**config.mk**
```make
export PLATFORM = asap7
export DESIGN_NAME = lkt_engine
export DESIGN_NICKNAME = d
export VERILOG_FILES = /design/src/rtl/lkt_engine.sv
export SDC_FILE = /design/constraint.sdc
export NUM_CORES = 1
export LEC_CHECK = 0
export ABC_AREA = 0
export BUFFER_PORTS_ARGS = -buffer_cell BUFx2_ASAP7_75t_R
export CAP_MARGIN = 10
export CORE_ASPECT_RATIO = 1.4
export CORE_MARGIN = 3
export CORE_UTILIZATION = 24
export CORNER = WC
export CTS_BUF_LIST = BUFx16f_ASAP7_75t_R
export DETAILED_ROUTE_END_ITERATION = 10
export HOLD_SLACK_MARGIN = 5.0
export SYNTH_ARGS = -nofsm -noshare
export SYNTH_HDL_FRONTEND = slang
export SYNTH_SLANG_ARGS = --single-unit
```
**constraint.sdc**
```tcl
# times in ps, capacitances in fF
create_clock -name clk -period 1072 [get_ports clk]
set_input_delay 160.8 -clock clk [delete_from_list [all_inputs] [get_ports clk]]
set_output_delay 160.8 -clock clk [all_outputs]
set_load 2 [all_outputs]
```
**src/rtl/lkt_engine.sv**
```systemverilog
// Lookup-table engine: configurable slot table, per-entry round-robin choice,
// one-cycle read stage feeding a response FIFO with valid/ready handshakes.
module lkt_engine #(
    parameter int RESULT_WIDTH = 3,
    parameter int NUM_LOOKUPS  = 8,
    parameter int NUM_CHOICES  = 2,
    parameter int RSP_DEPTH    = 4,
    localparam int IW = (NUM_LOOKUPS > 1) ? $clog2(NUM_LOOKUPS) : 1,
    localparam int CW = (NUM_CHOICES > 1) ? $clog2(NUM_CHOICES) : 1
) (
    input  logic                    clk,
    input  logic                    rst,
    input  logic                    cfg_we,
    input  logic [IW-1:0]           cfg_idx,
    input  logic [CW-1:0]           cfg_choice,
    input  logic [RESULT_WIDTH-1:0] cfg_data,
    input  logic                    req_valid,
    output logic                    req_ready,
    input  logic [IW-1:0]           req_idx,
    input  logic                    req_mode,
    input  logic [CW-1:0]           req_choice,
    output logic                    rsp_valid,
    input  logic                    rsp_ready,
    output logic [RESULT_WIDTH-1:0] rsp_data,
    output logic [CW-1:0]           rsp_choice,
    output logic                    rsp_miss,
    output logic [15:0]             miss_count
);

    localparam int PW = (RSP_DEPTH > 1) ? $clog2(RSP_DEPTH) : 1;
    localparam int OW = $clog2(RSP_DEPTH + 1) + 1;

    typedef struct packed {
        logic [RESULT_WIDTH-1:0] data;
        logic [CW-1:0]           choice;
        logic                    miss;
    } rsp_t;

    logic [RESULT_WIDTH-1:0] tbl_data [NUM_LOOKUPS][NUM_CHOICES];
    logic                    tbl_wr   [NUM_LOOKUPS][NUM_CHOICES];
    logic [CW-1:0]           rr_ptr   [NUM_LOOKUPS];

    logic          cfg_ok;
    logic          accept;
    logic          lk_idx_ok;
    logic          lk_ch_ok;
    logic          lk_hit;
    logic [CW-1:0] lk_choice;
    rsp_t          lk_rsp;

    logic          s1_valid;
    rsp_t          s1_rsp;

    rsp_t          fifo_mem [RSP_DEPTH];
    logic [PW-1:0] wr_ptr;
    logic [PW-1:0] rd_ptr;
    logic [OW-1:0] count;
    logic          push;
    logic          pop;
    rsp_t          head;

    function automatic logic [PW-1:0] ptr_inc(input logic [PW-1:0] p);
        return (p == PW'(RSP_DEPTH - 1)) ? '0 : p + PW'(1);
    endfunction

    function automatic logic [CW-1:0] rr_inc(input logic [CW-1:0] p);
        return (p == CW'(NUM_CHOICES - 1)) ? '0 : p + CW'(1);
    endfunction

    assign cfg_ok = cfg_we && (32'(cfg_idx) < NUM_LOOKUPS) && (32'(cfg_choice) < NUM_CHOICES);

    // Held low during reset so no request is accepted while state is being cleared.
    assign req_ready = !rst && ((count + OW'(s1_valid)) < OW'(RSP_DEPTH));
    assign accept    = req_valid && req_ready;

    // Table is read combinationally at accept, so a same-edge cfg write is not yet visible.
    always_comb begin
        lk_idx_ok = 32'(req_idx) < NUM_LOOKUPS;
        lk_choice = '0;
        if (lk_idx_ok) begin
            lk_choice = req_mode ? rr_ptr[req_idx] : req_choice;
        end
        lk_ch_ok      = 32'(lk_choice) < NUM_CHOICES;
        lk_hit        = lk_idx_ok && lk_ch_ok && tbl_wr[req_idx][lk_choice];
        lk_rsp.data   = lk_hit ? tbl_data[req_idx][lk_choice] : '0;
        lk_rsp.choice = lk_choice;
        lk_rsp.miss   = !lk_hit;
    end

    always_ff @(posedge clk or posedge rst) begin
        if (rst) begin
            for (int i = 0; i < NUM_LOOKUPS; i++) begin
                rr_ptr[i] <= '0;
                for (int j = 0; j < NUM_CHOICES; j++) begin
                    tbl_data[i][j] <= '0;
                    tbl_wr[i][j]   <= 1'b0;
                end
            end
        end else begin
            if (cfg_ok) begin
                tbl_data[cfg_idx][cfg_choice] <= cfg_data;
                tbl_wr[cfg_idx][cfg_choice]   <= 1'b1;
            end
            if (accept && req_mode && lk_idx_ok) begin
                rr_ptr[req_idx] <= rr_inc(rr_ptr[req_idx]);
            end
        end
    end

    always_ff @(posedge clk or posedge rst) begin
        if (rst) begin
            s1_valid   <= 1'b0;
            s1_rsp     <= '0;
            miss_count <= '0;
        end else begin
            s1_valid <= accept;
            if (accept) begin
                s1_rsp <= lk_rsp;
                if (lk_rsp.miss && (miss_count != 16'hFFFF)) begin
                    miss_count <= miss_count + 16'd1;
                end
            end
        end
    end

    // Admission control guarantees room for the stage-1 entry, so push is unconditional.
    assign push = s1_valid;
    assign pop  = rsp_valid && rsp_ready;

    always_ff @(posedge clk or posedge rst) begin
        if (rst) begin
            wr_ptr <= '0;
            rd_ptr <= '0;
            count  <= '0;
            for (int i = 0; i < RSP_DEPTH; i++) begin
                fifo_mem[i] <= '0;
            end
        end else begin
            if (push) begin
                fifo_mem[wr_ptr] <= s1_rsp;
                wr_ptr           <= ptr_inc(wr_ptr);
            end
            if (pop) begin
                rd_ptr <= ptr_inc(rd_ptr);
            end
            count <= count + OW'(push) - OW'(pop);
        end
    end

    assign head       = fifo_mem[rd_ptr];
    assign rsp_valid  = (count != '0);
    assign rsp_data   = rsp_valid ? head.data   : '0;
    assign rsp_choice = rsp_valid ? head.choice : '0;
    assign rsp_miss   = rsp_valid ? head.miss   : 1'b0;

endmodule

```
# == Word level (Yosys, flattened, before mapping) ==
# Cells that the tools add are included.
# word_totals
input_bits,17
out_inout_bits,23
reg_bits,122
word_cells,141
# op_classes
n_bitwise,7
muxes,41
order_cmp,11
eq_ne,3
n_reduce_logical,13
add_sub_neg,6
# ops
cell,count
bitwise mux 48 bit,1
bitwise mux 20 bit,1
binary-select mux 6 bit (select 3 bit),1
demux 6 bit (select 3 bit),1
2-to-1 mux 3 bit,6
2-to-1 mux 6 bit,3
"adder 16 x 1 -> 16 bit, second input constant",1
"!= test 16 bit, second input constant",1
OR 16 bit,1
2-to-1 mux 5 bit,3
2-to-1 mux 1 bit,11
binary-select mux 5 bit (select 2 bit),1
demux 5 bit (select 2 bit),1
2-to-1 mux 2 bit,5
logical AND 1 bit,9
bitwise mux 8 bit,1
"greater-or-equal comparator 4 bit, second input constant",2
"less-than comparator 4 x 1 -> 1 bit, second input constant",2
NOT 3 -> 4 bit,2
binary-select mux 2 bit (select 3 bit),1
demux 2 bit (select 3 bit),1
"greater-or-equal comparator 3 bit, second input constant",2
NOT 2 -> 3 bit,2
"adder 2 x 1 -> 2 bit, second input constant",2
16 further kinds,20

# == Longest topological paths before layout ==
# Gate-level depths: netlist (run 1).
# logic_depth
ltp_word,12
ltp_mapped,10
mapped_depth_nobuf,8

# == Worst setup path after synthesis (run 1) ==
# OpenSTA, ideal clock, no wires.
# synth_timing
kind,input to register
startpoint,input rst
endpoint,register rr_ptr[5] (netlist bit)
setup_slack_ps,-73.2
stages,7
arrival_ps,1110.7
setup_ps,34.5
required_ps,1037.5
n_path_buf,0
cell_sequence,INVx1 > NAND3x1 > INVx2 > NAND2x1 > OR3x1 > NAND2x1 > OA21x2
# synth_between
elab_chain_len,4
# synth_lines
item,line,rtl
from (decl),12,"input logic rst,"
zero test 1 bit (no source line),--,
logical AND 1 bit,73,assign req_ready = !rst && ((count + OW'(s1_valid)) < OW'(RSP_DEPTH));
logical AND 1 bit,74,assign accept = req_valid && req_ready;
logical AND 1 bit,104,if (accept && req_mode && lk_idx_ok) begin
"to (signal, indexed assignment)",105,rr_ptr[req_idx] <= rr_inc(rr_ptr[req_idx]);
to (decl),41,logic [CW-1:0] rr_ptr [NUM_LOOKUPS];
# No other way between the ends.
# A chain may end at the register's enable or synchronous reset.

# == Worst setup path in the final report (run 1) ==
# layout_timing
startpoint,input req_idx[2]
endpoint,register miss_count[4]
# layout_between
elab_chain_len,12
word_cells_on_any_way,15
# layout_lines
item,line,rtl
from (decl),19,"input logic [IW-1:0] req_idx,"
NOT 3 -> 4 bit (implied by the code) *,"81, 84",
binary-select mux 1 bit (select 3 bit),81,lk_choice = req_mode ? rr_ptr[req_idx] : req_choice;
2-to-1 mux 1 bit (implied by the code) (2 in series),81,
2-to-1 mux 1 bit,81,
NOT 1 -> 2 bit (implied by the code),84,lk_hit = lk_idx_ok && lk_ch_ok && tbl_wr[req_idx][lk_choice];
2-to-1 mux 1 bit (implied by the code) * (3 in series),84,
zero test 1 bit *,87,lk_rsp.miss = !lk_hit;
logical AND 1 bit *,119,if (lk_rsp.miss && (miss_count != 16'hFFFF)) begin
AND reduction 2 bit (no source line) *,--,
to (signal assigned),120,miss_count <= miss_count + 16'd1;
to (decl),27,output logic [15:0] miss_count
# Mark *: on every way between the ends. The rest lies on a longest branch, timed or not. The select of a mux whose other input is x is not followed.

==> results.toml, run 1 <==
[die]
top_level_ports = 40
core_area_um2 = 382
start_util_pct = 24.5
floorplan.die_area_um2 = 666
rows = 85
die_height_um = 29.4
dieWidth_um = 22.7

[clock_tree]
insertion_delay_ps = 86
cts_hold_repair.buffers = 0
cts_tree = "built"
max-clock-path-buffers = 2
cts-buffers-inserted = 17
library_cell_used_as_clock_root_buffer = "BUFx16f_ASAP7_75t_R"
htree_num_levels = 4
clk_pin_slew_worst_paths_ps = 16
postCtsSetupBuffers = 0
post_cts.resized_instances = 0
cts.sink_count = 122

[final_layout]
flow.area_growth_from_synthesis_pct = 17.8
num_antenna_cells = 0
layout-drive-gt1-share_pct = 30.3
num-fill-cells = 1726
finalNetCount = 780
final-instance-count-excl-fill = 946

[worst_setup_path]
r2r_end = "rr_ptr[5]$_DFFE_PP0P_"
crit_path_max_incr_delay_ps = 124
worstSetupPathType = "primary input to flip-flop"
slowest_stage = "AO32x1_ASAP7_75t_R"
worst_r2r_startpoint = "push$_DFF_PP0_"
timing.critical_path.arrival_ps = 747
path_cells = "BUFx2, INVx1, NAND2x1, OAI22x1, OA31x2, AO32x1, AND5x1, XNOR2x2"
cp_max_fo = 19
timing.critical_path.required_ps = 1116
critPathTopFamily = "compound AO/OA/AOI/OAI gates"
r2r.worst_path.cells = 7
startpoint = "req_idx[2]"
timing.critical_path.depth = 8
startpoint_type = "primary input"
regToRegSetupSlack_ps = 443
setup.worst_path.end = "miss_count[4]$_DFFE_PP0P_"
worstPathBufferInverterCount = 2
worst_setup_path_end_kind = "flip-flop"

[detailed_routing]
postRouteWirelength_um = 2040
ant_nets = 0
drc = 0
m2Wirelength_um = 742
viasPerCell = 6.36
drt_iter0_markers = 200
via_count = 6019
routed_wire_length_per_instance_um = 2.15
route.m4.wl_um = 126
drt-pass1-iter-count = 5
route.m3.wl_um = 1100

[place]
port_bufs = 39
finalWeightedCongestion = 0.546
dp_slack_ps = 297
dp.cells = 914
dp_hpwl_um = 1540

[logic_synthesis]
post-synth-top-area-fraction_pct = 49.4
postSynthAreaPerCell_um2 = 0.152
synth_area_um2 = 93.6
synth.largest_area_cell = "DFFASRHQNx1_ASAP7_75t_R"
synth_top_cells_by_area = "DFFASRHQNx1_ASAP7_75t_R, NAND2x1_ASAP7_75t_R, OA21x2_ASAP7_75t_R, AND2x2_ASAP7_75t_R, OR3x1_ASAP7_75t_R"
instance_count_of_the_mapped_netlist = 617
synth.ff_latch_count = 122
synthDistinctLibCells = 40
seq_area_frac_synth_pct = 49.4
yosysWarnings = 1

[worst_hold_path]
worst_hold_path.num_cells = 1
hold_removal_path_class = "flip-flop to flip-flop"

[timing]
rsz0062_at_grt = "no"
finalSetupViolCount = 0
worst_slew_pin_slew_ps = 231
final.setup.worst_slack_ps = 369
final.setup.tns_ps = 0
finalHoldViolations = 0
finalCriticalPeriod_ps = 703
final_max_slew_violation_count = 0
slew-limit-headroom_pct = 27.7
final.setup_skew_ps = 10.7
period_share_pct = 65.6
timing.fmax_mhz = 1420

[global_route]
grt.total_usage_pct = 3.74
grt_pass1_wl_um = 3120
grt_max_degree = 53
overflow_left_after_global_routing = 0
grt_pass1_vias = 5434

[power]
static-leakage-power_nw = 1010
power.density_nw_per_um2 = 4100
vdd.ir_drop.worst_mv = 1.73

[run]
maxCapViolCount = 0

[run_status]
outcome = "completed"
==> logic make-up after synthesis <==
kind of cell / after synthesis / share of synthesized area [%]
simple gates: 235 / 22.7
buf+inv: 86 / 5.83
flops: 122 / 49.4
other cells: 1 / 0.0468
xor+xnor: 21 / 3.71
compound gates: 152 / 18.3
==> how the worst min path moves through the flow <==
stage | to | from | slack (ps)
5_1_grt | tbl_wr[7]$_DFFE_PP0P_ | tbl_wr[7]$_DFFE_PP0P_ | 85
3_3_place_gp | tbl_wr[11]$_DFFE_PP0P_ | tbl_wr[11]$_DFFE_PP0P_ | 81
6_report | tbl_wr[7]$_DFFE_PP0P_ | tbl_wr[7]$_DFFE_PP0P_ | 82
2_1_floorplan | tbl_wr[8]$_DFFE_PP0P_ | tbl_wr[8]$_DFFE_PP0P_ | 77
4_1_cts | tbl_wr[11]$_DFFE_PP0P_ | tbl_wr[11]$_DFFE_PP0P_ | 82
3_5_place_dp | tbl_wr[0]$_DFFE_PP0P_ | tbl_wr[0]$_DFFE_PP0P_ | 80
==> worst register-to-register path: cells and delay by family (launching register included) <==
kind / cells / stage delay, ps
and+or+nand+nor: 4 / 276
buffers and inverters: 1 / 72
DFF: 1 / 153
AOI/OAI and AO/OA: 2 / 94
==> synthesized netlist by cell type (all sizes together) <==
library cell	count
BUF	36
NOR2	12
AND3	17
XNOR2	19
OR5	4
AO221	1
AND4	13
AO21	21
OA21	66
OR2	4
OA22	12
OAI21	6
OA211	18
OA31	1
OR3	31
AO33	1
TIEHI	1
AND5	2
INV	50
NAND2	108
OA33	1
NAND3	1
OR4	9
OAI22	4
OA222	5
AND2	34
AOI21	14
DFFASRHQN	122
XOR2	2
AO32	2
==> metrics by stage <==
step / instance area (um2) / hold WS (ps) / utilization [%] / power, mW
after CTS: 110 / 81.7 / 28.9 / 0.457
after detailed placement: 104 / 80.0 / 27.2 / 0.318
final: 110 / 81.6 / 28.9 / 0.452
after floorplan: 98.9 / 76.7 / - / 0.290
after global placement: 104 / 81.0 / 27.2 / 0.316
after global routing: 110 / 84.9 / 28.9 / 0.470
==> registers in the layout, summed over array words and instances, names as in the netlist <==
signal / flops
s1_rsp: 5
tbl_wr: 16
push: 1
miss_count: 16
count: 4
tbl_data: 48
rr_ptr: 8
wr_ptr: 2
fifo_mem: 20
rd_ptr: 2
==> report_power, final <==
part	leakage [nW]	switching, mW	internal, mW
Combinational	538	0.0600	0.0729
Clock	135	0.0497	0.0885
Sequential	333	0.0315	0.149
==> cell type report <==
type                    count  area, um2  share of cell area [%]
multi-input cells         408       41.8                    37.9
tie cells                 122       5.34                    4.84
clock inverters            15       1.05                   0.952
clock buffers              17       5.45                    4.95
repair buffers             42       3.08                    2.79
flip-flops and latches    122       46.2                    41.9
well taps                 170       4.96                    4.50
inverters                  50       2.32                    2.10
==> per-layer routing <==
layer	vias to the layer above	global-route usage [%]	share of wire, %
M7	-	0	0
M6	0	0	0
M5	0	1.15	3.2
M2	3489	7.40	36
M3	231	8.10	54
M1	2261	-	-
M4	38	1.40	6.2
==> cells in the final DEF, fill, tap and decap left out, types with 14 or more instances in the layout <==
master                     n
INVx1_ASAP7_75t_R         47
OA21x2_ASAP7_75t_R        66
BUFx2_ASAP7_75t_R         41
AND2x2_ASAP7_75t_R        34
BUFx16f_ASAP7_75t_R       17
AOI21x1_ASAP7_75t_R       14
AO21x1_ASAP7_75t_R        21
OR3x1_ASAP7_75t_R         31
TIEHIx1_ASAP7_75t_R      122
DFFASRHQNx1_ASAP7_75t_R  122
NAND2x1_ASAP7_75t_R      108
OA211x2_ASAP7_75t_R       18
AND3x1_ASAP7_75t_R        16
Note: power is estimated with default switching activity, not from simulation.
==> inputs of run 2 (changes only) <==
==> constraint.sdc (replaced) <==
# times in ps, capacitances in fF
create_clock -name clk -period 618 [get_ports clk]
set_input_delay 92.7 -clock clk [delete_from_list [all_inputs] [get_ports clk]]
set_output_delay 92.7 -clock clk [all_outputs]
set_load 2 [all_outputs]
==> run 2 against run 1 <==
  * Sequential power grew 74%
  * Worst hold slack got worse by 50 ps
  * Register-to-register slack worse by 370 ps
  * Cell area grew 0.65%
  * Die area is the same
  * Via count grew 0.37%
  * Critical path depth shrank 4
  * Largest cell class unchanged
  * Largest power group unchanged
  * Highest routed layer unchanged
==> results.toml, run 2 (synthesis gave the netlist of run 1 again) <==
[run_status]
outcome = "completed"

[final_layout]
layout.core_utilization_pct = 29.1
multi_input_area_um2 = 41.8
finalNetCount = 789
layout_top_registers = "tbl_data (48), fifo_mem (20)"
num-fill-cells = 1713
layout.cells.most_common_list = "DFFASRHQNx1_ASAP7_75t_R, TIEHIx1_ASAP7_75t_R, NAND2x1_ASAP7_75t_R"
flow.area_growth_from_synthesis_pct = 18.6
postLayoutCellArea_um2 = 111
layout-drive-gt1-share_pct = 31.1
num_antenna_cells = 0
largest_reg_flops = 48
ff_latch_area_um2 = 46.2
max_flop_register = "tbl_data"

[global_route]
grt_pass1_vias = 5482
routing_layer_with_the_top_usage_in_global_route = "M3"
m3_demand_to_capacity_share_in_global_routing_pct = 8.03
grt_pass1_wl_um = 3110
groute.layer.m2.usage_pct = 7.38
overflow_left_after_global_routing = 0
grt_max_degree = 53
grt.total_usage_pct = 3.70
use_m4_pct = 1.37

[clock_tree]
htree_num_levels = 4
library_cell_used_as_clock_root_buffer = "BUFx16f_ASAP7_75t_R"
cts-buffers-inserted = 17
cts.sink_count = 122
insertion_delay_ps = 86
cts_hold_repair.buffers = 0
clk_pin_slew_worst_paths_ps = 17
max-clock-path-buffers = 2
post_cts.resized_instances = 0
postCtsSetupBuffers = 0
cts_tree = "built"

[worst_setup_path]
worstSetupPathType = "flip-flop to output port"
regToRegSetupSlack_ps = 75
timing.critical_path.required_ps = 525
startpoint_type = "flip-flop"
worst_setup_path_end_kind = "output port"
timing.critical_path.arrival_ps = 452
cp_max_fo = 21

[detailed_routing]
ant_nets = 0
postRouteWirelength_um = 2000
drt_iter0_markers = 211
m2Wirelength_um = 728
via_count = 6041
route.m3.wl_um = 1090
viasPerCell = 6.33
drc = 0
route.m4.wl_um = 132
drt-pass1-iter-count = 5
routed_wire_length_per_instance_um = 2.10

[run]
maxCapViolCount = 0

[timing]
slew-limit-headroom_pct = 18.1
final.setup.tns_ps = 0
worst_slew_pin_slew_ps = 262
period_share_pct = 88.1
finalHoldViolations = 0
final_max_slew_violation_count = 0
final.setup_skew_ps = 10.5
finalCriticalPeriod_ps = 545
timing.fmax_mhz = 1840
finalSetupViolCount = 0
rsz0062_at_grt = "no"

[place]
dp_hpwl_um = 1520
finalWeightedCongestion = 0.553
placedInstanceArea_um2 = 104
port_bufs = 39

[power]
vdd.ir_drop.worst_mv = 4.09
static-leakage-power_nw = 1020
power.density_nw_per_um2 = 7090
fin_total_pwr_uw = 787

[worst_hold_path]
hold_removal_path_class = "primary input to async pin"

[die]
die_height_um = 29.4
top_level_ports = 40
rows = 85
core_area_um2 = 382
dieWidth_um = 22.7
floorplan.die_area_um2 = 666
start_util_pct = 24.5
run 2: cell types whose count changed in the layout (fill, tap and decap cells not counted):
| cell | delta |
|---|---|
| INVx4_ASAP7_75t_R | -3 |
| INVx3_ASAP7_75t_R | -1 |
| BUFx3_ASAP7_75t_R | +2 |
| INVx5_ASAP7_75t_R | +3 |
| BUFx2_ASAP7_75t_R | +7 |
| INVx2_ASAP7_75t_R | +1 |
run 2: power breakdown:
group	switching (mW)	internal, mW	total, mW
registers	0.0562	0.258	0.314
logic	0.101	0.128	0.230
clock network	0.0886	0.154	0.243
run 2: layout make-up:
type / instances / share of cell area [%]
flip-flops and latches: 122 / 41.7
multi-input cells: 408 / 37.7
clock buffers: 17 / 4.91
tie cells: 122 / 4.81
well taps: 170 / 4.47
repair buffers: 51 / 3.39
inverters: 50 / 2.09
clock inverters: 15 / 0.972
run 2: worst paths after layout:
kind,cells after the start,to,from
max,4,rsp_data[2],rd_ptr[0]$_DFFE_PP0P_
min,2,fifo_mem[3]$_DFFE_PP0P_,rst
max reg2reg,7,miss_count[10]$_DFFE_PP0P_,miss_count[0]$_DFFE_PP0P_
min reg2reg,1,tbl_wr[13]$_DFFE_PP0P_,tbl_wr[13]$_DFFE_PP0P_
max in group asynchronous,3,rr_ptr[4]$_DFFE_PP0P_,rst
min in group clk,1,tbl_wr[13]$_DFFE_PP0P_,tbl_wr[13]$_DFFE_PP0P_
run 2: routing by layer:
layer  share of wire (%)  vias up
M1                     -     2275
M2                    36     3488
M3                    54      234
M4                   6.6       44
M5                   2.8        0
M6                     0        0
M7                     0        -
run 2: per-stage QoR:
stage                     hold slack [ps]  std cells  setup slack (ps)
final                                31.1        955              73.3
after global routing                 31.1        955              49.9
after CTS                            34.0        955              66.5
after detailed placement             80.4        923              5.75
after global placement               80.6        923              11.7
after floorplan                      76.7        738              8.82
run 2: critical path, stage by stage, from the launching register on:
cell,delay [ps]
DFFASRHQNx1_ASAP7_75t_R,192
NAND2x1_ASAP7_75t_R,34
OA211x2_ASAP7_75t_R,67
OA21x2_ASAP7_75t_R,39
BUFx2_ASAP7_75t_R,33
